The PDK used here is IHP SG13G2 with a modified .lib file: the timing, capacitance and power values were changed, while the .lef, .gds and wire RC files are unchanged. All results below are for the modified .lib, and differ from what the original PDK gives.

`src/rtl/pbus_pkg.sv`:
```
// Shared types and constants for the host-parallel-bus to MMIO bridge.
package pbus_pkg;

  typedef enum logic [1:0] {
    ST_IDLE,
    ST_WR_ISSUE,
    ST_RD_WAIT,
    ST_ACK
  } state_e;

  typedef enum logic {
    KIND_WR,
    KIND_RD
  } kind_e;

  localparam int DEF_A_W         = 6;
  localparam int DEF_MM_A_W      = 8;
  localparam int DEF_D_W         = 8;
  localparam int DEF_SYNC_STAGES = 3;
  localparam int DEF_RD_LATENCY  = 1;

  localparam int               ERR_W   = 8;
  localparam logic [ERR_W-1:0] ERR_MAX = '1;

endpackage

```
`src/rtl/pbus_sync.sv`:
```
// Single-bit multi-flop synchroniser for an asynchronous host strobe.
module pbus_sync
  import pbus_pkg::*;
#(
  parameter int STAGES = DEF_SYNC_STAGES
) (
  input  logic clk,
  input  logic rst_n,
  input  logic d_i,
  output logic q_o
);

  logic [STAGES-1:0] ff_q;

  always_ff @(posedge clk or negedge rst_n) begin
    if (!rst_n) ff_q <= '0;
    else        ff_q <= {ff_q[STAGES-2:0], d_i};
  end

  assign q_o = ff_q[STAGES-1];

endmodule

```
`src/rtl/pbus_mmio_bridge.sv`:
```
// Host strobe bus to single-cycle MMIO accesses, with level RDY acknowledge
// and a saturating protocol-error counter.
module pbus_mmio_bridge
  import pbus_pkg::*;
#(
  parameter int A_W         = DEF_A_W,
  parameter int MM_A_W      = DEF_MM_A_W,
  parameter int D_W         = DEF_D_W,
  parameter int SYNC_STAGES = DEF_SYNC_STAGES,
  parameter int RD_LATENCY  = DEF_RD_LATENCY
) (
  input  logic              clk,
  input  logic              rst_n,
  input  logic              bus_cs_i,
  input  logic              bus_wr_i,
  input  logic              bus_rd_i,
  input  logic [A_W-1:0]    bus_a_i,
  input  logic [D_W-1:0]    bus_d_w_i,
  output logic [D_W-1:0]    bus_d_r_o,
  output logic              bus_rdy_o,
  output logic              mm_cs_o,
  output logic              mm_wr_o,
  output logic              mm_rd_o,
  output logic [MM_A_W-1:0] mm_addr_o,
  output logic [D_W-1:0]    mm_wdata_o,
  input  logic [D_W-1:0]    mm_rdata_i,
  output logic              busy_o,
  output logic [ERR_W-1:0]  err_cnt_o,
  input  logic              err_clr_i
);

  localparam int CNT_W = $clog2(RD_LATENCY + 1);

  logic cs_s, wr_s, rd_s;

  pbus_sync #(.STAGES(SYNC_STAGES)) u_sync_cs (.clk(clk), .rst_n(rst_n), .d_i(bus_cs_i), .q_o(cs_s));
  pbus_sync #(.STAGES(SYNC_STAGES)) u_sync_wr (.clk(clk), .rst_n(rst_n), .d_i(bus_wr_i), .q_o(wr_s));
  pbus_sync #(.STAGES(SYNC_STAGES)) u_sync_rd (.clk(clk), .rst_n(rst_n), .d_i(bus_rd_i), .q_o(rd_s));

  state_e             state_q, state_d;
  kind_e              kind_q, kind_d;
  logic [CNT_W-1:0]   cnt_q, cnt_d;
  logic [MM_A_W-1:0]  addr_q, addr_d;
  logic [D_W-1:0]     wdata_q, wdata_d;
  logic [D_W-1:0]     rdata_q, rdata_d;
  logic [ERR_W-1:0]   err_q, err_d;
  logic               rdy_q;
  logic               cs_d_q, wr_d_q, rd_d_q;
  logic               wr_rise, rd_rise, wr_fall, rd_fall, err_ev;

  // Edges only count while the host holds chip select.
  assign wr_rise = cs_s &  wr_s & ~wr_d_q;
  assign rd_rise = cs_s &  rd_s & ~rd_d_q;
  assign wr_fall = cs_s & ~wr_s &  wr_d_q;
  assign rd_fall = cs_s & ~rd_s &  rd_d_q;
  assign err_ev  = (wr_rise & rd_rise) | ((wr_rise | rd_rise) & (state_q != ST_IDLE));

  always_comb begin
    state_d = state_q;
    kind_d  = kind_q;
    cnt_d   = cnt_q;
    addr_d  = addr_q;
    wdata_d = wdata_q;
    rdata_d = rdata_q;
    case (state_q)
      ST_IDLE: begin
        if (wr_rise && !rd_rise) begin
          addr_d  = MM_A_W'(bus_a_i);
          wdata_d = bus_d_w_i;
          state_d = ST_WR_ISSUE;
        end else if (rd_rise && !wr_rise) begin
          addr_d  = MM_A_W'(bus_a_i);
          cnt_d   = '0;
          state_d = ST_RD_WAIT;
        end
      end
      ST_WR_ISSUE: begin
        kind_d  = KIND_WR;
        state_d = ST_ACK;
      end
      ST_RD_WAIT: begin
        cnt_d = cnt_q + CNT_W'(1);
        if (cnt_q == CNT_W'(RD_LATENCY)) begin
          rdata_d = mm_rdata_i;
          kind_d  = KIND_RD;
          state_d = ST_ACK;
        end
      end
      ST_ACK: begin
        if ((kind_q == KIND_WR) ? wr_fall : rd_fall) state_d = ST_IDLE;
      end
      default: state_d = ST_IDLE;
    endcase
    // Losing cs abandons the transaction; read data from an aborted read is dropped.
    if (!cs_s && state_q != ST_IDLE) begin
      state_d = ST_IDLE;
      rdata_d = rdata_q;
    end
  end

  always_comb begin
    err_d = err_q;
    if (err_clr_i)                     err_d = '0;
    else if (err_ev && err_q != ERR_MAX) err_d = err_q + ERR_W'(1);
  end

  always_ff @(posedge clk or negedge rst_n) begin
    if (!rst_n) begin
      state_q <= ST_IDLE;
      kind_q  <= KIND_WR;
      cnt_q   <= '0;
      addr_q  <= '0;
      wdata_q <= '0;
      rdata_q <= '0;
      err_q   <= '0;
      rdy_q   <= 1'b0;
      cs_d_q  <= 1'b0;
      wr_d_q  <= 1'b0;
      rd_d_q  <= 1'b0;
    end else begin
      state_q <= state_d;
      kind_q  <= kind_d;
      cnt_q   <= cnt_d;
      addr_q  <= addr_d;
      wdata_q <= wdata_d;
      rdata_q <= rdata_d;
      err_q   <= err_d;
      rdy_q   <= (state_d == ST_ACK);
      cs_d_q  <= cs_s;
      wr_d_q  <= wr_s;
      rd_d_q  <= rd_s;
    end
  end

  assign bus_d_r_o  = rdata_q;
  assign bus_rdy_o  = rdy_q;
  assign mm_cs_o    = cs_d_q;
  assign mm_wr_o    = (state_q == ST_WR_ISSUE);
  assign mm_rd_o    = (state_q == ST_RD_WAIT) && (cnt_q == '0);
  assign mm_addr_o  = addr_q;
  assign mm_wdata_o = wdata_q;
  assign busy_o     = (state_q != ST_IDLE);
  assign err_cnt_o  = err_q;

endmodule

```
`config.mk`:
```
export PLATFORM = ihp-sg13g2
export DESIGN_NAME = pbus_mmio_bridge
export DESIGN_NICKNAME = d
export VERILOG_FILES = /design/src/rtl/pbus_pkg.sv /design/src/rtl/pbus_sync.sv /design/src/rtl/pbus_mmio_bridge.sv
export SDC_FILE = /design/constraint.sdc
export NUM_CORES = 1
export LEC_CHECK = 0
export BUFFER_PORTS_ARGS = -buffer_cell sg13g2_buf_4
export CORE_MARGIN = 20
export CORE_UTILIZATION = 51
export CTS_CLUSTER_SIZE = 7
export DETAILED_ROUTE_END_ITERATION = 7
export HOLD_SLACK_MARGIN = 0.1
export LIB_FILES = /design/modified/sg13g2_stdcell_typ_1p20V_25C.lib
export PLACE_DENSITY_LB_ADDON = 0.2
export SYNTH_ARGS = -nofsm -noshare
export SYNTH_HDL_FRONTEND = slang
export SYNTH_HIERARCHICAL = 1
export SYNTH_SLANG_ARGS = --single-unit
```
`constraint.sdc`:
```
create_clock -name clk -period 1.4 [get_ports clk]
set_input_delay 0.28 -clock clk [delete_from_list [all_inputs] [get_ports clk]]
set_output_delay 0.28 -clock clk [all_outputs]
set_load 0.03 [all_outputs]
```
`ihp-sg13g2_excerpts/config.mk`:
```
# From ihp-sg13g2/config.mk (excerpt)
# A value set with ?= is a default, which the design's own settings replace.
export DONT_USE_CELLS += \
sg13g2_lgcp_1 \
sg13g2_sighold \
sg13g2_slgcp_1 \
sg13g2_dfrbp_2
export IO_PLACER_V ?= Metal2
export IO_PLACER_H ?= Metal3
export MIN_ROUTING_LAYER    ?= Metal2
export MAX_ROUTING_LAYER    ?= Metal5
```
`ihp-sg13g2_excerpts/tech.lef`:
```
# From ihp-sg13g2/lef/sg13g2_tech.lef (excerpt)
LAYER Metal2
  TYPE ROUTING ;
  DIRECTION VERTICAL ;
  PITCH 0.48 ;
  WIDTH 0.20 ;
END Metal2
LAYER Metal3
  TYPE ROUTING ;
  DIRECTION HORIZONTAL ;
  PITCH 0.42 ;
  WIDTH 0.20 ;
END Metal3
LAYER Metal4
  TYPE ROUTING ;
  DIRECTION VERTICAL ;
  PITCH 0.48 ;
  WIDTH 0.20 ;
END Metal4
LAYER Metal5
  TYPE ROUTING ;
  DIRECTION HORIZONTAL ;
  PITCH 0.42 ;
  WIDTH 0.20 ;
END Metal5
# From ihp-sg13g2/lef/sg13g2_stdcell.lef (excerpt)
SITE CoreSite
  CLASS CORE ;
  SIZE 0.48 BY 3.78 ;
END CoreSite
```
`ihp-sg13g2_excerpts/setRC.tcl`:
```
# From ihp-sg13g2/setRC.tcl (excerpt)
# Resistance in kohm and capacitance in pF, per um of wire. Final timing uses extracted values instead.
set_layer_rc -layer Metal2 -resistance 2.53519E-03 -capacitance 1.69121E-04
set_layer_rc -layer Metal3 -resistance 1.54329E-03 -capacitance 1.82832E-04
set_layer_rc -layer Metal4 -resistance 6.31424E-04 -capacitance 1.66454E-04
set_layer_rc -layer Metal5 -resistance 6.84051E-04 -capacitance 8.57431E-05
set_wire_rc -signal -resistance 2.07259E-03 -capacitance 1.73072E-04
set_wire_rc -clock -resistance 2.48603E-03 -capacitance 1.44812E-04
```
`ihp-sg13g2_excerpts/modified/cells.lib`:
```
/* Modified .lib (not the original IHP SG13G2 values) */
/* Excerpt of the modified library that the flow read. It holds, for a selection of cell families,
   the type with the most instances after synthesis of the first run. Some cells of the worst setup
   path after synthesis of the first run are included. Some of that path's arcs have their delay
   table, with only the index points near the path's slews and loads. Of an arc's conditions, only
   those that set its delay on the path are kept. The other tables are samples, cut to their first
   index points. Other cells, attributes and tables are omitted. */
/* /design/modified/sg13g2_stdcell_typ_1p20V_25C.lib (modified) */
library (sg13g2_stdcell_typ_1p20V_25C) {
  delay_model : table_lookup;
  capacitive_load_unit (1,pf);
  leakage_power_unit : "1pW";
  time_unit : "1ns";
  voltage_unit : "1V";
  nom_voltage : 1.2;
  power_lut_template (POWER_7x7ds1) {
    variable_1 : input_transition_time;
    variable_2 : total_output_net_capacitance;
  }
  lu_table_template (TIMING_DELAY_7x7ds1) {
    variable_1 : input_net_transition;
    variable_2 : total_output_net_capacitance;
  }
  power_lut_template (passive_POWER_7x1ds1) {
    variable_1 : input_transition_time;
  }
  cell (sg13g2_a21oi_1) {
    area : 9.072;
    cell_leakage_power : 52.6594;
    pin (Y) {
      direction : "output";
      function : "!((A1*A2)+B1)";
      max_capacitance : 0.3;
      internal_power () {
        related_pin : "B1";
        rise_power (POWER_7x7ds1) {
          index_1 ("0.0186, 0.0966, 0.174");
          index_2 ("0.001, 0.0234");
          values ( \
            "0.00324103, 0.00388768", \
            "0.00315512, 0.00352801", \
            "0.00337768, 0.00341738" \
          );
        }
      }
    }
    pin (A1) {
      direction : "input";
      capacitance : 0.00286322;
      rise_capacitance : 0.00283662;
      fall_capacitance : 0.00288982;
    }
    pin (A2) {
      direction : "input";
      capacitance : 0.00289702;
      rise_capacitance : 0.00294103;
      fall_capacitance : 0.002853;
    }
    pin (B1) {
      direction : "input";
      capacitance : 0.00273438;
      rise_capacitance : 0.00280136;
      fall_capacitance : 0.0026674;
    }
  }
  cell (sg13g2_a21oi_2) {
    area : 14.5152;
    pin (Y) {
      direction : "output";
      function : "!((A1*A2)+B1)";
      max_capacitance : 0.6;
      timing () {
        related_pin : "B1";
        timing_sense : negative_unate;
        timing_type : combinational;
        when : "(A1 * !A2)";
        cell_fall (TIMING_DELAY_7x7ds1) {
          index_1 ("0.174, 0.3294");
          index_2 ("0.001, 0.0468, 0.078");
          values ( \
            "0.0657279, 0.203784, 0.262188", \
            "0.0822121, 0.271686, 0.346583" \
          );
        }
      }
    }
    pin (A1) {
      direction : "input";
      capacitance : 0.00552239;
      rise_capacitance : 0.0054702;
      fall_capacitance : 0.00557456;
    }
    pin (A2) {
      direction : "input";
      capacitance : 0.00577627;
      rise_capacitance : 0.00586279;
      fall_capacitance : 0.00568974;
    }
    pin (B1) {
      direction : "input";
      capacitance : 0.0053581;
      rise_capacitance : 0.00549257;
      fall_capacitance : 0.00522363;
    }
  }
  cell (sg13g2_and3_1) {
    area : 12.7008;
    cell_leakage_power : 101.197;
    pin (X) {
      direction : "output";
      function : "(A*B*C)";
      max_capacitance : 0.3;
      timing () {
        related_pin : "B";
        timing_sense : positive_unate;
        timing_type : combinational;
        cell_rise (TIMING_DELAY_7x7ds1) {
          index_1 ("0.0186, 0.0966, 0.174");
          index_2 ("0.001, 0.0234");
          values ( \
            "0.0782928, 0.137912", \
            "0.102527, 0.162716", \
            "0.120519, 0.182023" \
          );
        }
      }
    }
    pin (A) {
      direction : "input";
      capacitance : 0.00240893;
      rise_capacitance : 0.00240217;
      fall_capacitance : 0.00241569;
    }
    pin (B) {
      direction : "input";
      capacitance : 0.00238869;
      rise_capacitance : 0.0024287;
      fall_capacitance : 0.00234868;
    }
    pin (C) {
      direction : "input";
      capacitance : 0.00239636;
      rise_capacitance : 0.00244778;
      fall_capacitance : 0.00234493;
    }
  }
  cell (sg13g2_buf_1) {
    area : 7.2576;
    cell_leakage_power : 43.0236;
    pin (X) {
      direction : "output";
      function : "A";
      max_capacitance : 0.3;
      timing () {
        related_pin : "A";
        timing_sense : positive_unate;
        timing_type : combinational;
        cell_rise (TIMING_DELAY_7x7ds1) {
          index_1 ("0.0186, 0.0966, 0.174");
          index_2 ("0.001, 0.0234, 0.039");
          values ( \
            "0.0690843, 0.160288, 0.220858", \
            "0.115334, 0.207427, 0.268096", \
            "0.144265, 0.237383, 0.297937" \
          );
        }
      }
    }
    pin (A) {
      direction : "input";
      capacitance : 0.00239919;
      rise_capacitance : 0.00243029;
      fall_capacitance : 0.00236809;
    }
  }
  cell (sg13g2_dfrbpq_1) {
    area : 48.9888;
    cell_leakage_power : 296.099;
    pin (Q) {
      direction : "output";
      function : "IQ";
      max_capacitance : 0.3;
      timing () {
        related_pin : "CLK";
        timing_sense : non_unate;
        timing_type : rising_edge;
        cell_rise (TIMING_DELAY_7x7ds1) {
          index_1 ("0.0186, 0.0966");
          index_2 ("0.0234, 0.039");
          values ( \
            "0.186107, 0.222492", \
            "0.21815, 0.254633" \
          );
        }
      }
    }
    pin (CLK) {
      direction : "input";
      capacitance : 0.00282507;
      rise_capacitance : 0.00302874;
      fall_capacitance : 0.00258746;
      internal_power () {
        rise_power (passive_POWER_7x1ds1) {
          index_1 ("0.0186, 0.0966, 0.174");
          values ( \
            "0.0144713, 0.0139653, 0.0139998" \
          );
        }
      }
    }
    pin (D) {
      direction : "input";
      capacitance : 0.00144801;
      rise_capacitance : 0.00143772;
      fall_capacitance : 0.00145831;
    }
    pin (RESET_B) {
      direction : "input";
      capacitance : 0.00518839;
      rise_capacitance : 0.00519852;
      fall_capacitance : 0.00517995;
    }
    ff (IQ,IQN) {
      clear : "RESET_B'";
      clocked_on : "CLK";
      next_state : "D";
    }
  }
  cell (sg13g2_inv_1) {
    area : 5.4432;
    cell_leakage_power : 23.3112;
    pin (Y) {
      direction : "output";
      function : "!(A)";
      max_capacitance : 0.3;
      timing () {
        related_pin : "A";
        timing_sense : negative_unate;
        timing_type : combinational;
        cell_rise (TIMING_DELAY_7x7ds1) {
          index_1 ("0.0186, 0.0966, 0.174");
          index_2 ("0.0234, 0.039");
          values ( \
            "0.101027, 0.152483", \
            "0.151581, 0.205087", \
            "0.191626, 0.251372" \
          );
        }
      }
    }
    pin (A) {
      direction : "input";
      capacitance : 0.0040431;
      rise_capacitance : 0.00411607;
      fall_capacitance : 0.00397015;
    }
  }
  cell (sg13g2_mux2_1) {
    area : 18.144;
    cell_leakage_power : 110.853;
    pin (X) {
      direction : "output";
      function : "(!S*A0)+(S*A1)";
      max_capacitance : 0.3;
      timing () {
        related_pin : "S";
        timing_sense : negative_unate;
        timing_type : combinational;
        when : "(A0 * !A1)";
        cell_fall (TIMING_DELAY_7x7ds1) {
          index_1 ("0.0186, 0.0966");
          index_2 ("0.001, 0.0234, 0.039");
          values ( \
            "0.148309, 0.219012, 0.257668", \
            "0.184031, 0.254657, 0.293443" \
          );
        }
      }
      internal_power () {
        related_pin : "S";
        rise_power (POWER_7x7ds1) {
          index_1 ("0.0186, 0.0966, 0.174");
          index_2 ("0.001, 0.0234, 0.039");
          values ( \
            "0.0162474, 0.0169287, 0.0169779", \
            "0.0160839, 0.0167306, 0.0168352", \
            "0.0160281, 0.0165481, 0.0166583" \
          );
        }
      }
    }
    pin (A0) {
      direction : "input";
      capacitance : 0.00408741;
      rise_capacitance : 0.00414982;
      fall_capacitance : 0.00402498;
    }
    pin (A1) {
      direction : "input";
      capacitance : 0.00424038;
      rise_capacitance : 0.00430254;
      fall_capacitance : 0.00417821;
    }
    pin (S) {
      direction : "input";
      capacitance : 0.00742396;
      rise_capacitance : 0.00749199;
      fall_capacitance : 0.00735592;
    }
  }
  cell (sg13g2_nand2_1) {
    area : 7.2576;
    cell_leakage_power : 50.3723;
    pin (Y) {
      direction : "output";
      function : "!(A*B)";
      max_capacitance : 0.3;
      timing () {
        related_pin : "A";
        timing_sense : negative_unate;
        timing_type : combinational;
        cell_rise (TIMING_DELAY_7x7ds1) {
          index_1 ("0.0186, 0.0966");
          index_2 ("0.001, 0.0234, 0.039");
          values ( \
            "0.0188559, 0.072094, 0.10798", \
            "0.0362756, 0.107496, 0.144662" \
          );
        }
      }
    }
    pin (A) {
      direction : "input";
      capacitance : 0.00285707;
      rise_capacitance : 0.00289836;
      fall_capacitance : 0.00281578;
    }
    pin (B) {
      direction : "input";
      capacitance : 0.00294834;
      rise_capacitance : 0.00306507;
      fall_capacitance : 0.0028316;
    }
  }
  cell (sg13g2_nor2b_1) {
    area : 9.072;
    cell_leakage_power : 56.0109;
    pin (Y) {
      direction : "output";
      function : "!(A+!B_N)";
      max_capacitance : 0.3;
    }
    pin (A) {
      direction : "input";
      capacitance : 0.00377129;
      rise_capacitance : 0.00386662;
      fall_capacitance : 0.00367596;
    }
    pin (B_N) {
      direction : "input";
      capacitance : 0.00292305;
      rise_capacitance : 0.00296201;
      fall_capacitance : 0.0028841;
    }
  }
  cell (sg13g2_nor3_2) {
    area : 16.3296;
    pin (Y) {
      direction : "output";
      function : "!(A+B+C)";
      max_capacitance : 0.6;
      timing () {
        related_pin : "B";
        timing_sense : negative_unate;
        timing_type : combinational;
        cell_rise (TIMING_DELAY_7x7ds1) {
          index_1 ("0.0186, 0.0966, 0.174");
          index_2 ("0.001, 0.0468");
          values ( \
            "0.0646975, 0.269395", \
            "0.0892436, 0.298488", \
            "0.103805, 0.324675" \
          );
        }
      }
    }
    pin (A) {
      direction : "input";
      capacitance : 0.00743;
      rise_capacitance : 0.00734514;
      fall_capacitance : 0.00751486;
    }
    pin (B) {
      direction : "input";
      capacitance : 0.00741982;
      rise_capacitance : 0.00741769;
      fall_capacitance : 0.00742194;
    }
    pin (C) {
      direction : "input";
      capacitance : 0.00718769;
      rise_capacitance : 0.00740866;
      fall_capacitance : 0.0069667;
    }
  }
  cell (sg13g2_o21ai_1) {
    area : 9.072;
    cell_leakage_power : 53.1888;
    pin (Y) {
      direction : "output";
      function : "!((A1+A2)*B1)";
      max_capacitance : 0.3;
      timing () {
        related_pin : "A1";
        timing_sense : negative_unate;
        timing_type : combinational;
        cell_rise (TIMING_DELAY_7x7ds1) {
          index_1 ("0.0186, 0.0966");
          index_2 ("0.001, 0.0234, 0.039");
          values ( \
            "0.0688467, 0.230336, 0.340914", \
            "0.0982087, 0.263713, 0.374582" \
          );
        }
      }
    }
    pin (A1) {
      direction : "input";
      capacitance : 0.00461902;
      rise_capacitance : 0.00474593;
      fall_capacitance : 0.00449212;
    }
    pin (A2) {
      direction : "input";
      capacitance : 0.00457662;
      rise_capacitance : 0.00483273;
      fall_capacitance : 0.00432051;
    }
    pin (B1) {
      direction : "input";
      capacitance : 0.00439719;
      rise_capacitance : 0.00452048;
      fall_capacitance : 0.00427391;
    }
  }
  cell (sg13g2_or2_2) {
    area : 10.8864;
    cell_leakage_power : 79.0159;
    pin (X) {
      direction : "output";
      function : "(A+B)";
      max_capacitance : 0.6;
      timing () {
        related_pin : "A";
        timing_sense : positive_unate;
        timing_type : combinational;
        cell_rise (TIMING_DELAY_7x7ds1) {
          index_1 ("0.0186, 0.0966, 0.174");
          index_2 ("0.001, 0.0468, 0.078");
          values ( \
            "0.0918768, 0.190698, 0.250941", \
            "0.149208, 0.24909, 0.309309", \
            "0.188373, 0.291212, 0.351331" \
          );
        }
      }
    }
    pin (A) {
      direction : "input";
      capacitance : 0.00316836;
      rise_capacitance : 0.00315324;
      fall_capacitance : 0.00318349;
    }
    pin (B) {
      direction : "input";
      capacitance : 0.00294588;
      rise_capacitance : 0.00301348;
      fall_capacitance : 0.00287827;
    }
  }
  cell (sg13g2_tielo) {
    area : 7.2576;
    cell_leakage_power : 34.7088;
    pin (L_LO) {
      direction : "output";
      function : "0";
    }
  }
}
```
The following results are with the modified .lib, not the original.
# Word level (Yosys, flattened, before mapping)
# Cells that the tools add are included.
# W data, S select, Z words.
dict set report totals {
  regBits 49
  in_bits 28
  output_inout_bits 37
}
dict set report op_classes {
  add_sub_neg 2
  n_eq_ne 8
  muxes 16
  bitwise 18
  reduce_logical 19
}
# op n
set ops {}
lappend ops {{$mux W8} 4}
lappend ops {{$and A1 B1 Y1} 10}
lappend ops {{$mux W2} 5}
lappend ops {{$reduce_bool A2 Y1} 5}
lappend ops {{$add A8 B1 Y8 const B} 1}
lappend ops {{$ne A8 B8 Y1 const B} 1}
lappend ops {{$pmux W2 S4} 1}
lappend ops {{$eq A2 B2 Y1 const B} 3}
lappend ops {{$ne A2 B2 Y1 const B} 3}
lappend ops {{$not A1 Y1} 6}
lappend ops {{$reduce_and A2 Y1} 3}
lappend ops {{$reduce_and A3 Y1} 2}
lappend ops {{$logic_and A1 B1 Y1} 5}
lappend ops {{$mux W1} 4}
lappend ops {{$pmux W1 S2} 2}
lappend ops {{$logic_not A1 Y1} 3}
lappend ops {{$eq A2 B1 Y1 const B} 1}
lappend ops {{$logic_not A2 Y1} 1}
lappend ops {{$or A1 B1 Y1} 2}
lappend ops {{$add A1 B1 Y1 const B} 1}

# Longest topological paths before layout
# Gate-level depths: netlist of the first run.
dict set report depth {
  depth_word 9
  depth_mapped 6
  ltp_nobuf 6
}

# Modules after synthesis
# Netlist of the first run, hierarchy kept.
# module instances cells_per_inst area_per_inst_um2 seq_area_each_um2
set modules_own_cells {}
lappend modules_own_cells {pbus_mmio_bridge 1 138 3024.6 1861.6}
lappend modules_own_cells {pbus_sync 3 3 147.0 147.0}

# Worst setup path after synthesis of the first run
# Ideal clock, no wire load.
dict set report synth_path {
  kind {register -> register}
  start {register state_q[0]}
  end {register err_q[4] (netlist: err_cnt_o[4])}
  setup_ns 0.103
  arrival_time_ns 1.014
  required_time_ns 1.297
  path_slack_ns 0.283
  path_stages_with_launch 7
  cell_sequence {dfrbpq_1 -> nor2_2 -> inv_1 -> a21oi_2 -> nor3_2 -> and3_1 -> mux2_1}
}
dict set report synth_via {
  elab_chain_len 5
}
# element line
set synth_rtl {}
lappend synth_rtl {{from (decl)} pbus_mmio_bridge.sv:40} ;# state_e state_q, state_d;
lappend synth_rtl {{from (signal assigned)} pbus_mmio_bridge.sv:121} ;# state_q <= state_d;
lappend synth_rtl {{$reduce_bool A2 Y1} -}
lappend synth_rtl {{via busy_o} pbus_mmio_bridge.sv:27} ;# output logic busy_o,
lappend synth_rtl {{$and A1 B1 Y1} pbus_mmio_bridge.sv:56} ;# assign err_ev = (wr_rise & rd_rise) | ((wr_rise | rd_rise) & (state_q != ST_IDLE));
lappend synth_rtl {{$or A1 B1 Y1} pbus_mmio_bridge.sv:56}
lappend synth_rtl {{$logic_and A1 B1 Y1} pbus_mmio_bridge.sv:104} ;# else if (err_ev && err_q != ERR_MAX) err_d = err_q + ERR_W'(1);
lappend synth_rtl {{$reduce_bool A2 Y1 (no source line)} -}
lappend synth_rtl {{to (signal assigned)} pbus_mmio_bridge.sv:127} ;# err_q <= err_d;
lappend synth_rtl {{to (decl)} pbus_mmio_bridge.sv:46} ;# logic [ERR_W-1:0] err_q, err_d;
# The timed path passes the listed nets, and every way through them passes these cells.
# A chain may end at the register's enable or synchronous reset.

# Worst setup path in the final report of the first run
dict set report layout_path {
  start {register state_q[1]}
  end {output port mm_rd_o}
}
dict set report layout_via {
  elab_chain_len 2
}
# element line
set layout_rtl {}
lappend layout_rtl {{$eq A2 B2 Y1} pbus_mmio_bridge.sv:139} ;# assign mm_rd_o = (state_q == ST_RD_WAIT) && (cnt_q == '0);
lappend layout_rtl {{$logic_and A1 B1 Y1} pbus_mmio_bridge.sv:139}
lappend layout_rtl {{to (decl)} pbus_mmio_bridge.sv:23} ;# output logic mm_rd_o,
# Every way passes these cells.

# Cells and area after synthesis of the first run, for the excerpt's cell types
# cell_type n area_um2
set synth_cells_by_type {}
lappend synth_cells_by_type {dfrbpq_1 47 2302.5}
lappend synth_cells_by_type {mux2_1 18 326.6}
lappend synth_cells_by_type {a21oi_1 11 99.8}
lappend synth_cells_by_type {nor2b_1 10 90.7}
lappend synth_cells_by_type {nand2_1 8 58.1}
lappend synth_cells_by_type {o21ai_1 4 36.3}
lappend synth_cells_by_type {inv_1 4 21.8}
lappend synth_cells_by_type {and3_1 3 38.1}
lappend synth_cells_by_type {buf_1 3 21.8}
lappend synth_cells_by_type {nor3_2 1 16.3}
lappend synth_cells_by_type {a21oi_2 1 14.5}
lappend synth_cells_by_type {or2_2 1 10.9}
lappend synth_cells_by_type {tielo 1 7.3}
lappend synth_cells_by_type {{other types (14)} 35 420.9}
lappend synth_cells_by_type {total 147 3465.5}

# Slew, load and delay along the worst setup path after synthesis of the first run
# Ideal clock, no wire load.
dict set report synth_path_start {
  kind {register -> register}
  launch_clock_arrival_ns 0.0000
}
# cell_type pins edge_in_out input_transition_ns fanout load_pF arc_delay_ns
set synth_arcs {}
lappend synth_arcs {dfrbpq_1 {CLK to Q} {rise to rise} 0.0000 6 0.0266 0.1860}
lappend synth_arcs {nor2_2 {A to Y} {rise to fall} 0.0976 6 0.0210 0.0877}
lappend synth_arcs {inv_1 {A to Y} {fall to rise} 0.0588 2 0.0355 0.1678}
lappend synth_arcs {a21oi_2 {B1 to Y} {rise to fall} 0.1812 2 0.0113 0.0982}
lappend synth_arcs {nor3_2 {B to Y} {fall to rise} 0.0864 6 0.0181 0.1640}
lappend synth_arcs {and3_1 {B to X} {rise to rise} 0.1568 2 0.0114 0.1449}
lappend synth_arcs {mux2_1 {S to X} {rise to fall} 0.0524 1 0.0015 0.1652}
dict set report synth_path_end {
  arrival_time_ns 1.0139
  required_time_ns 1.2969
  path_slack_ns 0.2830
}

The following results are with the modified .lib, not the original.
==> flow_metrics.py, run 1 <==
metrics = {
    "timing": {
        "rsz0062_at_grt": "false",
        "tightestPinTransition_ns": 0.329,
        "hold_viol_final": 0,
        "drv_fanout": 0,
        "fmax_mhz": 771,
        "setup_viol": 0,
        "post-route-period-util_pct": 92.6,
        "fin_skew_ns": 0.00371,
        "relSlewSlack_pct": 86.9,
        "period_minus_slack_ns": 1.30,
        "fin_tns_setup_ns": 0,
        "slew_viol_final": 0,
    },
    "cts": {
        "cts_buffers": 9,
        "clock-sinks": 47,
        "cts-htree-levels": 3,
        "insertion_delay_ns": 0.34,
        "clk_path_buf_depth": 2,
        "path_clk_slew_ns": 0.06,
        "cts_tree": "built",
        "root_buffer": "buf_4",
    },
    "floorplanning": {
        "die_y_um": 122,
        "tap_cells": 0,
        "core_area_um2": 6520,
        "dieWidth_um": 122,
        "io_pins": 65,
        "start_util_pct": 53.2,
        "core.rowCount": 21,
        "die_area_um2": 15000,
    },
    "worst_setup_path": {
        "cp_max_fo": 7,
        "critPathCaptureType": "output port",
        "critPathTopFamily": "simple AND/OR/NAND/NOR gates",
        "required_ns": 1.12,
        "crit_type": "reg -> out",
        "path_buf_inv": 1,
        "cp_data_arrival_time_ns": 1.02,
        "path_cells": "nor2b_1 -> nor2b_2 -> buf_8",
        "max_stage_delay_ns": 0.22,
        "worst_setup_path_start_kind": "flip-flop",
        "crit_slowest_cell": "dfrbpq_1",
    },
    "place": {
        "io_buffers": 62,
        "placed_cell_area_um2": 4410,
        "place.gp.congestion": 0.562,
        "hpwl_mm": 4.92,
    },
    "pwr": {
        "power.switching_w": 0.000899,
        "combPwrFrac_pct": 25.2,
        "switching_share_pct": 18.3,
        "leakagePower_nw": 85.4,
        "p_clk_share_pct": 12.3,
        "power_density_nw_per_um2": 1060,
        "internal-power_w": 0.00401,
        "ir_worst_vdd_uv": 10300,
        "pwr-share-seq_pct": 62.5,
    },
    "layout": {
        "num-fill-cells": 284,
        "drive_above_1_share_pct": 39.7,
        "layout_common_cells": "buf_4, dfrbpq_1, mux2_1",
        "nNetsFinal": 258,
        "diodes": 0,
        "multi_input_area_um2": 1070,
        "design_area_um2": 4630,
        "regArea_um2": 2300,
        "areaGrowthSynthToFinish_pct": 33.6,
        "mostFrequentLayoutCell": "buf_4",
    },
    "synthesis": {
        "syn_avg_cell_area_um2": 23.6,
        "ys_ff_latch": 47,
        "yosys.area.top_type": "dfrbpq_1",
        "netlist.area_leader.share_pct": 66.4,
        "synthMuxAreaShare_pct": 14.0,
        "synth_cell_types": 27,
        "synthSimpleGateAreaFrac_pct": 12.2,
        "synth-compound-area-share_pct": 4.66,
        "synth-xor-area-share_pct": 0,
        "syn_inst": 147,
        "synth_area_leaders": "dfrbpq_1, mux2_1, mux2_2",
        "syn_area_um2": 3470,
        "yosysWarningCount": 6,
        "synth_comb_area_leader": "multiplexers",
        "ys_seq_area_share_pct": 66.4,
    },
    "grt": {
        "grt_first_pass_wirelength_mm": 9.42,
        "gr-total-overflow": 0,
        "track_usage_pct": 5.77,
        "antenna_found_initial": 0,
        "grt_max_degree": 9,
        "grt_pass1_vias": 1321,
    },
    "flow_run": {
        "drv_cap": 0,
    },
    "worst_hold_path": {
        "hold_path.class": "in -> reg",
    },
    "routing": {
        "detail_route.vias_per_cell": 5.47,
        "via_count": 1253,
        "drt-total-wl_mm": 6.02,
        "wl_per_cell_um": 26.3,
        "drt_iter0_markers": 27,
        "drc": 0,
        "drtAntennaViolNets": 0,
        "drtPass1Iterations": 4,
    },
    "status": {
        "status": "finished clean",
    },
}
## flip-flops by register name, indices dropped and copies added (netlist names)
name,flops
state_q,2
kind_q,1
cnt_q,1
u_sync_cs/ff_q,3
u_sync_rd/ff_q,3
wr_d_q,1
mm_wdata_o,8
err_cnt_o,8
u_sync_wr/ff_q,3
rd_d_q,1
mm_addr_o,6
mm_cs_o,1
bus_d_r_o,8
bus_rdy_o,1
## logic make-up after synthesis
kind of cell	after synthesis
other	1
and+or+nand+nor	46
muxes	26
AOI/OAI and AO/OA	17
buffers and inverters	10
DFF	47
## through the flow
| step | utilization [%] | instances | hold WS (ns) | total power [W] | setup slack, ns |
|---|---|---|---|---|---|
| 2_1_floorplan | - | 148 | 0.154 | 0.00373 | 0.283 |
| 3_3_place_gp | 67.7 | 215 | 0.154 | 0.00431 | 0.339 |
| 3_5_place_dp | 67.7 | 215 | 0.154 | 0.00434 | 0.303 |
| 4_1_cts | 70.6 | 228 | 0.103 | 0.00493 | 0.0279 |
| 5_1_grt | 71.0 | 229 | 0.121 | 0.00506 | 0.0427 |
| 6_report | 71.0 | 229 | 0.155 | 0.00491 | 0.104 |
## final timing paths
check / endpoint / from / slack, ns / cells after the start
min in group asynchronous: bus_d_r_o[7]$_DFFE_PN0P_ / rst_n / 0.18 / 1
min: mm_addr_o[3]$_DFFE_PN0P_ / bus_a_i[3] / 0.16 / 2
max reg2reg: err_cnt_o[4]$_DFFE_PN0P_ / state_q[0]$_DFF_PN0_ / 0.28 / 6
max: mm_rd_o / state_q[1]$_DFF_PN0_ / 0.10 / 3
max in group asynchronous: err_cnt_o[7]$_DFFE_PN0P_ / rst_n / 0.80 / 2
min reg2reg: u_sync_cs/ff_q[2]$_DFF_PN0_ / u_sync_cs/ff_q[1]$_DFF_PN0_ / 0.17 / 0
## timing repair
item,4_1_cts,5_1_grt
endpoints found under the hold margin,3,1
hold buffers,3,1
endpoints found under the setup margin,0,1
resized for setup,0,2
setup buffers,0,0
## power groups by stage
stage               sequential (W)  combinational, W  clock (W)
floorplan                  0.00332          0.000410          0
global placement           0.00309           0.00122          0
detailed placement         0.00311           0.00124          0
CTS                        0.00307           0.00124   0.000622
global route               0.00309           0.00130   0.000675
finish                     0.00307           0.00124   0.000604
## layout make-up
cell class | count | share of cell area (%)
Sequential cell | 47 | 49.7
Timing Repair Buffer | 77 | 23.2
Multi-Input combinational cell | 89 | 23.2
Clock buffer | 10 | 3.02
Inverter | 4 | 0.470
Tie cell | 2 | 0.314
## routing by layer
metal | routed length, um | track usage, % | vias to the layer above
Metal1 | - | - | 702
Metal2 | 3490 | 15.4 | 545
Metal3 | 2510 | 8.57 | 6
Metal4 | 17 | 0 | 0
Metal5 | 0 | 0 | -
## cell usage after synthesis
master	count
a22oi_1	1
nor2b_1	10
o21ai_1	4
mux2_2	8
or2_2	1
nor2_2	1
inv_1	4
and2_1	1
and4_1	1
nor3_1	2
or2_1	1
nor3_2	1
nor2b_2	2
nand3_1	2
buf_8	1
nand2_1	8
a21oi_1	11
tielo	1
buf_1	3
buf_2	2
and3_1	3
nor2_1	9
mux2_1	18
dfrbpq_1	47
nand4_1	1
nand2b_1	3
a21oi_2	1
## worst reg2reg max path, delay by kind of cell, from the launching register on
family | cells | stage delay [ns]
flip-flops | 1 | 0.22
AND/OR/NAND/NOR | 3 | 0.46
multiplexers | 1 | 0.18
buffers and inverters | 1 | 0.09
AO/OA/AOI/OAI | 1 | 0.07
Note: power is estimated with default switching activity, not from simulation.
==> run 2, diff against run 1 <==
--- a/config.mk
+++ b/config.mk
@@ -6,6 +6,7 @@
 export NUM_CORES = 1
 export LEC_CHECK = 0
 export BUFFER_PORTS_ARGS = -buffer_cell sg13g2_buf_4
+export CORE_ASPECT_RATIO = 0.8
 export CORE_MARGIN = 20
 export CORE_UTILIZATION = 51
 export CTS_CLUSTER_SIZE = 7
The following results are with the modified .lib, not the original.
==> flow_metrics.py, run 2 (same netlist as run 1, synthesis figures left out) <==
metrics = {
    "status": {
        "status": "finished clean",
    },
    "floorplanning": {
        "die_y_um": 114,
        "start_util_pct": 55.6,
        "dieWidth_um": 132,
        "die_area_um2": 15000,
        "io_pins": 65,
        "core_area_um2": 6240,
        "core.rowCount": 18,
        "tap_cells": 0,
    },
    "grt": {
        "grt_pass1_vias": 1419,
        "grt_first_pass_wirelength_mm": 10.0,
        "grt_max_degree": 9,
        "gr-total-overflow": 0,
        "track_usage_pct": 6.27,
        "antenna_found_initial": 0,
    },
    "timing": {
        "period_minus_slack_ns": 1.31,
        "fin_skew_ns": 0.00651,
        "hold_viol_final": 0,
        "fin_tns_setup_ns": 0,
        "post-route-period-util_pct": 93.4,
        "tightestPinTransition_ns": 0.301,
        "fmax_mhz": 765,
        "relSlewSlack_pct": 88.0,
        "hold_ws_ns": 0.136,
        "drv_fanout": 0,
        "rsz0062_at_grt": "false",
        "setup_viol": 0,
        "setup_ws_ns": 0.0927,
        "slew_viol_final": 0,
    },
    "place": {
        "place.gp.congestion": 0.567,
        "place_inst": 213,
        "dp_slack_ns": 0.266,
        "io_buffers": 62,
        "hpwl_mm": 5.30,
    },
    "worst_hold_path": {
        "min_to": "err_cnt_o[3]$_DFFE_PN0P_",
        "hold_path.class": "in -> reg",
        "worstHoldStart": "err_clr_i",
        "hold_depth": 2,
    },
    "layout": {
        "nNetsFinal": 255,
        "stdcell_count": 226,
        "layout_common_cells": "buf_4, dfrbpq_1, mux2_1",
        "diodes": 0,
        "areaGrowthSynthToFinish_pct": 32.7,
        "drive_above_1_share_pct": 40.7,
        "mostFrequentLayoutCell": "buf_4",
    },
    "worst_setup_path": {
        "worst_setup_path_start_kind": "flip-flop",
        "required_ns": 1.12,
        "max_stage_delay_ns": 0.23,
        "reg2reg_to": "err_cnt_o[4]$_DFFE_PN0P_",
        "cp_data_arrival_time_ns": 1.03,
        "critPathCaptureType": "output port",
        "crit_slowest_cell": "dfrbpq_1",
        "worst-r2r-setup-slack_ns": 0.25,
        "worstRegToRegCells": 6,
        "path_cells": "nor2b_1 -> nor2b_2 -> buf_8",
        "cp_max_fo": 7,
        "r2r_start": "state_q[1]$_DFF_PN0_",
        "crit_type": "reg -> out",
    },
    "cts": {
        "clk_path_buf_depth": 2,
        "clock-sinks": 47,
        "cts-htree-levels": 3,
        "insertion_delay_ns": 0.34,
        "cts_buffers": 9,
        "postCtsSetupRepairBufs": 0,
        "path_clk_slew_ns": 0.06,
        "root_buffer": "buf_4",
        "cts_tree": "built",
    },
    "pwr": {
        "power.total_w": 0.00492,
        "leakagePower_nw": 76.9,
        "power_density_nw_per_um2": 1070,
        "ir_worst_vdd_uv": 7780,
    },
    "routing": {
        "wl_per_cell_um": 28.5,
        "detail_route.vias_per_cell": 5.81,
        "drt-total-wl_mm": 6.45,
        "via_count": 1313,
        "drtAntennaViolNets": 0,
        "drtPass1Iterations": 4,
        "drt_iter0_markers": 55,
        "drc": 0,
    },
    "flow_run": {
        "drv_cap": 0,
    },
}
run 2: cell types whose count changed in the layout (fill, tap and decap cells not counted):
| cell | delta |
|---|---|
| buf_1 | -3 |
| buf_2 | +1 |
| dlygate4sd3_1 | -1 |
run 2: worst max path at each step:
stage / start / end / slack [ns]
5_1_grt: state_q[1]$_DFF_PN0_ / mm_rd_o / 0.0002
3_5_place_dp: state_q[0]$_DFF_PN0_ / err_cnt_o[4]$_DFFE_PN0P_ / 0.27
4_1_cts: state_q[1]$_DFF_PN0_ / mm_rd_o / 0.07
2_1_floorplan: state_q[0]$_DFF_PN0_ / err_cnt_o[4]$_DFFE_PN0P_ / 0.28
6_report: state_q[1]$_DFF_PN0_ / mm_rd_o / 0.09
3_3_place_gp: state_q[0]$_DFF_PN0_ / err_cnt_o[1]$_DFFE_PN0P_ / 0.33
run 2: per-layer routing:
layer	track usage [%]	wire length, um	part of all wire [%]	up-vias
Metal5	0	0	0	-
Metal4	0	26	0.40	0
Metal3	9.32	2740	42	10
Metal2	16.9	3680	57	614
Metal1	-	-	-	689
run 2: cell type report:
cell class                      instances  area (um^2)
Clock buffer                           10          140
Fill cell                             259         1640
Inverter                                4         21.8
Multi-Input combinational cell         89         1070
Sequential cell                        47         2300
Tie cell                                2         14.5
Timing Repair Buffer                   74         1050
run 2: timing repair:
action,4_1_cts,5_1_grt
hold buffers,3,0
hold endpoints to repair,3,0
gates resized for setup,2,0
setup endpoints to repair,1,0
run 2: critical path: cells and delay by family (launching register included):
family	cells	cell delay, ns
simple gates	2	0.32
flops	1	0.23
buf+inv	1	0.15
run 2: power by group:
group,switching (W),internal (W)
logic,0.000488,0.000758
registers,0.000153,0.00291
clock network,0.000276,0.000335
run 2: per-stage QoR:
stage / cell area (um^2) / utilization [%]
6_report: 4600 / 73.7
5_1_grt: 4600 / 73.7
4_1_cts: 4600 / 73.7
3_5_place_dp: 4400 / 70.5
3_3_place_gp: 4400 / 70.5
2_1_floorplan: 3470 / -
==> run 3, diff against run 2 <==
--- a/config.mk
+++ b/config.mk
@@ -5,6 +5,7 @@
 export SDC_FILE = /design/constraint.sdc
 export NUM_CORES = 1
 export LEC_CHECK = 0
+export ABC_AREA = 1
 export BUFFER_PORTS_ARGS = -buffer_cell sg13g2_buf_4
 export CORE_ASPECT_RATIO = 0.8
 export CORE_MARGIN = 20
The following results are with the modified .lib, not the original.
==> flow_metrics.py, run 3 <==
metrics = {
    "floorplanning": {
        "core.rowCount": 19,
        "start_util_pct": 53.1,
        "io_pins": 65,
        "die_area_um2": 15300,
        "dieWidth_um": 133,
        "tap_cells": 0,
        "core_area_um2": 6690,
        "die_y_um": 115,
    },
    "worst_setup_path": {
        "critPathCaptureType": "output port",
        "required_ns": 1.12,
        "worst-r2r-setup-slack_ns": 0.36,
        "cp_max_fo": 4,
        "worst_setup_path_start_kind": "flip-flop",
        "cp_data_arrival_time_ns": 0.97,
        "crit_type": "reg -> out",
        "crit_slowest_cell": "buf_4",
        "max_stage_delay_ns": 0.22,
        "path_buf_inv": 2,
        "path_cells": "inv_2 -> nor2_1 -> buf_4",
        "critPathTopFamily": "buffers and inverters",
    },
    "routing": {
        "drc": 0,
        "via_count": 1390,
        "detail_route.vias_per_cell": 5.60,
        "drtPass1Iterations": 4,
        "wl_per_cell_um": 25.6,
        "drt-total-wl_mm": 6.35,
        "drtAntennaViolNets": 0,
        "drt_iter0_markers": 72,
    },
    "layout": {
        "nNetsFinal": 277,
        "mostFrequentLayoutCell": "buf_4",
        "areaGrowthSynthToFinish_pct": 30.9,
        "layout_common_cells": "buf_4, dfrbpq_1, mux2_1",
        "drive_above_1_share_pct": 34.7,
        "diodes": 0,
    },
    "synthesis": {
        "syn_inst": 168,
        "synth_common_cells": "dfrbpq_1, mux2_1, nand2_1",
        "yosysMostFrequentCell": "dfrbpq_1",
        "ys_ff_latch": 47,
        "synth_area_leaders": "dfrbpq_1, mux2_1, nand3_1",
        "synth_cell_types": 24,
        "yosysWarningCount": 6,
        "syn_area_um2": 3550,
        "ys_seq_area_share_pct": 64.8,
        "yosys.area.top_type": "dfrbpq_1",
        "netlist.area_leader.share_pct": 64.8,
        "ys.flop_type": "dfrbpq_1",
        "syn_avg_cell_area_um2": 21.1,
    },
    "timing": {
        "drv_fanout": 0,
        "hold_viol_final": 0,
        "tightestPinTransition_ns": 0.364,
        "fmax_mhz": 801,
        "relSlewSlack_pct": 85.5,
        "post-route-period-util_pct": 89.2,
        "slew_viol_final": 0,
        "fin_tns_setup_ns": 0,
        "hold_ws_ns": 0.148,
        "setup_viol": 0,
        "period_minus_slack_ns": 1.25,
        "rsz0062_at_grt": "false",
        "fin_skew_ns": 0.00834,
    },
    "pwr": {
        "ir_worst_vdd_uv": 13900,
        "leakagePower_nw": 90.6,
        "power_density_nw_per_um2": 1190,
    },
    "worst_hold_path": {
        "hold_path.class": "in -> reg",
    },
    "cts": {
        "cts_tree": "built",
        "post_cts_resized": 0,
        "cts_buffers": 9,
        "cts-htree-levels": 3,
        "path_clk_slew_ns": 0.07,
        "clock-sinks": 47,
        "insertion_delay_ns": 0.35,
        "clk_path_buf_depth": 2,
        "root_buffer": "buf_4",
    },
    "grt": {
        "track_usage_pct": 6.03,
        "gr-total-overflow": 0,
        "antenna_found_initial": 0,
        "grt_pass1_vias": 1470,
        "grt_max_degree": 9,
        "grt_first_pass_wirelength_mm": 9.66,
    },
    "place": {
        "hpwl_mm": 5.11,
        "io_buffers": 62,
        "place.gp.congestion": 0.544,
    },
    "flow_run": {
        "drv_cap": 0,
    },
    "status": {
        "status": "finished clean",
    },
}
## run 3: worst paths after layout
check	start	endpoint	cells after the start
worst max-delay path	state_q[0]$_DFF_PN0_	mm_wr_o	3
worst min-delay path	bus_a_i[4]	mm_addr_o[4]$_DFFE_PN0P_	2
worst max register to register	u_sync_cs/ff_q[2]$_DFF_PN0_	mm_addr_o[3]$_DFFE_PN0P_	4
worst min register to register	u_sync_cs/ff_q[0]$_DFF_PN0_	u_sync_cs/ff_q[1]$_DFF_PN0_	0
max in group asynchronous	rst_n	rd_d_q$_DFF_PN0_	3
min in group asynchronous	rst_n	mm_addr_o[5]$_DFFE_PN0P_	1
## run 3: power by group
| part | total (W) | switching [W] | internal [W] |
|---|---|---|---|
| Combinational | 0.00167 | 0.000691 | 0.000980 |
| Sequential | 0.00326 | 0.000184 | 0.00308 |
| Clock | 0.000614 | 0.000279 | 0.000335 |
## run 3: kinds of logic (layout without fill, tap and decap cells)
kind of cell | count (synthesis) | after routing | synth area share, %
AND/OR/NAND/NOR | 76 | 76 | 18.5
flip-flops | 47 | 47 | 64.8
multiplexers | 22 | 22 | 11.2
buffers and inverters | 19 | 98 | 4.39
AO/OA/AOI/OAI | 3 | 3 | 0.868
other | 1 | 2 | 0.204
## run 3: area by class of cell
| cell class | count | area (um^2) |
|---|---|---|
| flip-flops and latches | 47 | 2300 |
| tie cells | 2 | 14.5 |
| repair buffers | 75 | 1030 |
| inverters | 13 | 81.6 |
| fillers | 313 | 2040 |
| clock buffers | 10 | 140 |
| multi-input cells | 101 | 1090 |
## run 3: what timing repair did
action                                 in CTS  in global routing
setup endpoints to repair                   0                  0
setup buffers                               0                  0
hold buffers                                3                  0
endpoints found under the hold margin       3                  0
## run 3: through the flow
stage | cell area, um^2 | instances | worst slack, ns | util [%] | total power, W
5_1_grt | 4650 | 248 | 0.0568 | 69.6 | 0.00572
2_1_floorplan | 3560 | 169 | 0.500 | - | 0.00422
6_report | 4650 | 248 | 0.151 | 69.6 | 0.00555
3_5_place_dp | 4460 | 235 | 0.357 | 66.7 | 0.00499
4_1_cts | 4650 | 248 | 0.136 | 69.6 | 0.00559
3_3_place_gp | 4460 | 235 | 0.387 | 66.7 | 0.00495
## run 3: metal layers
layer   wire, um  global-route usage [%]  vias up  share of wire [%]
Metal1         -                       -      752                  -
Metal2      3140                    14.9      623                 49
Metal3      3120                    9.88       15                 49
Metal4        91                  0.0977        0                1.4
Metal5         0                       0        -                  0
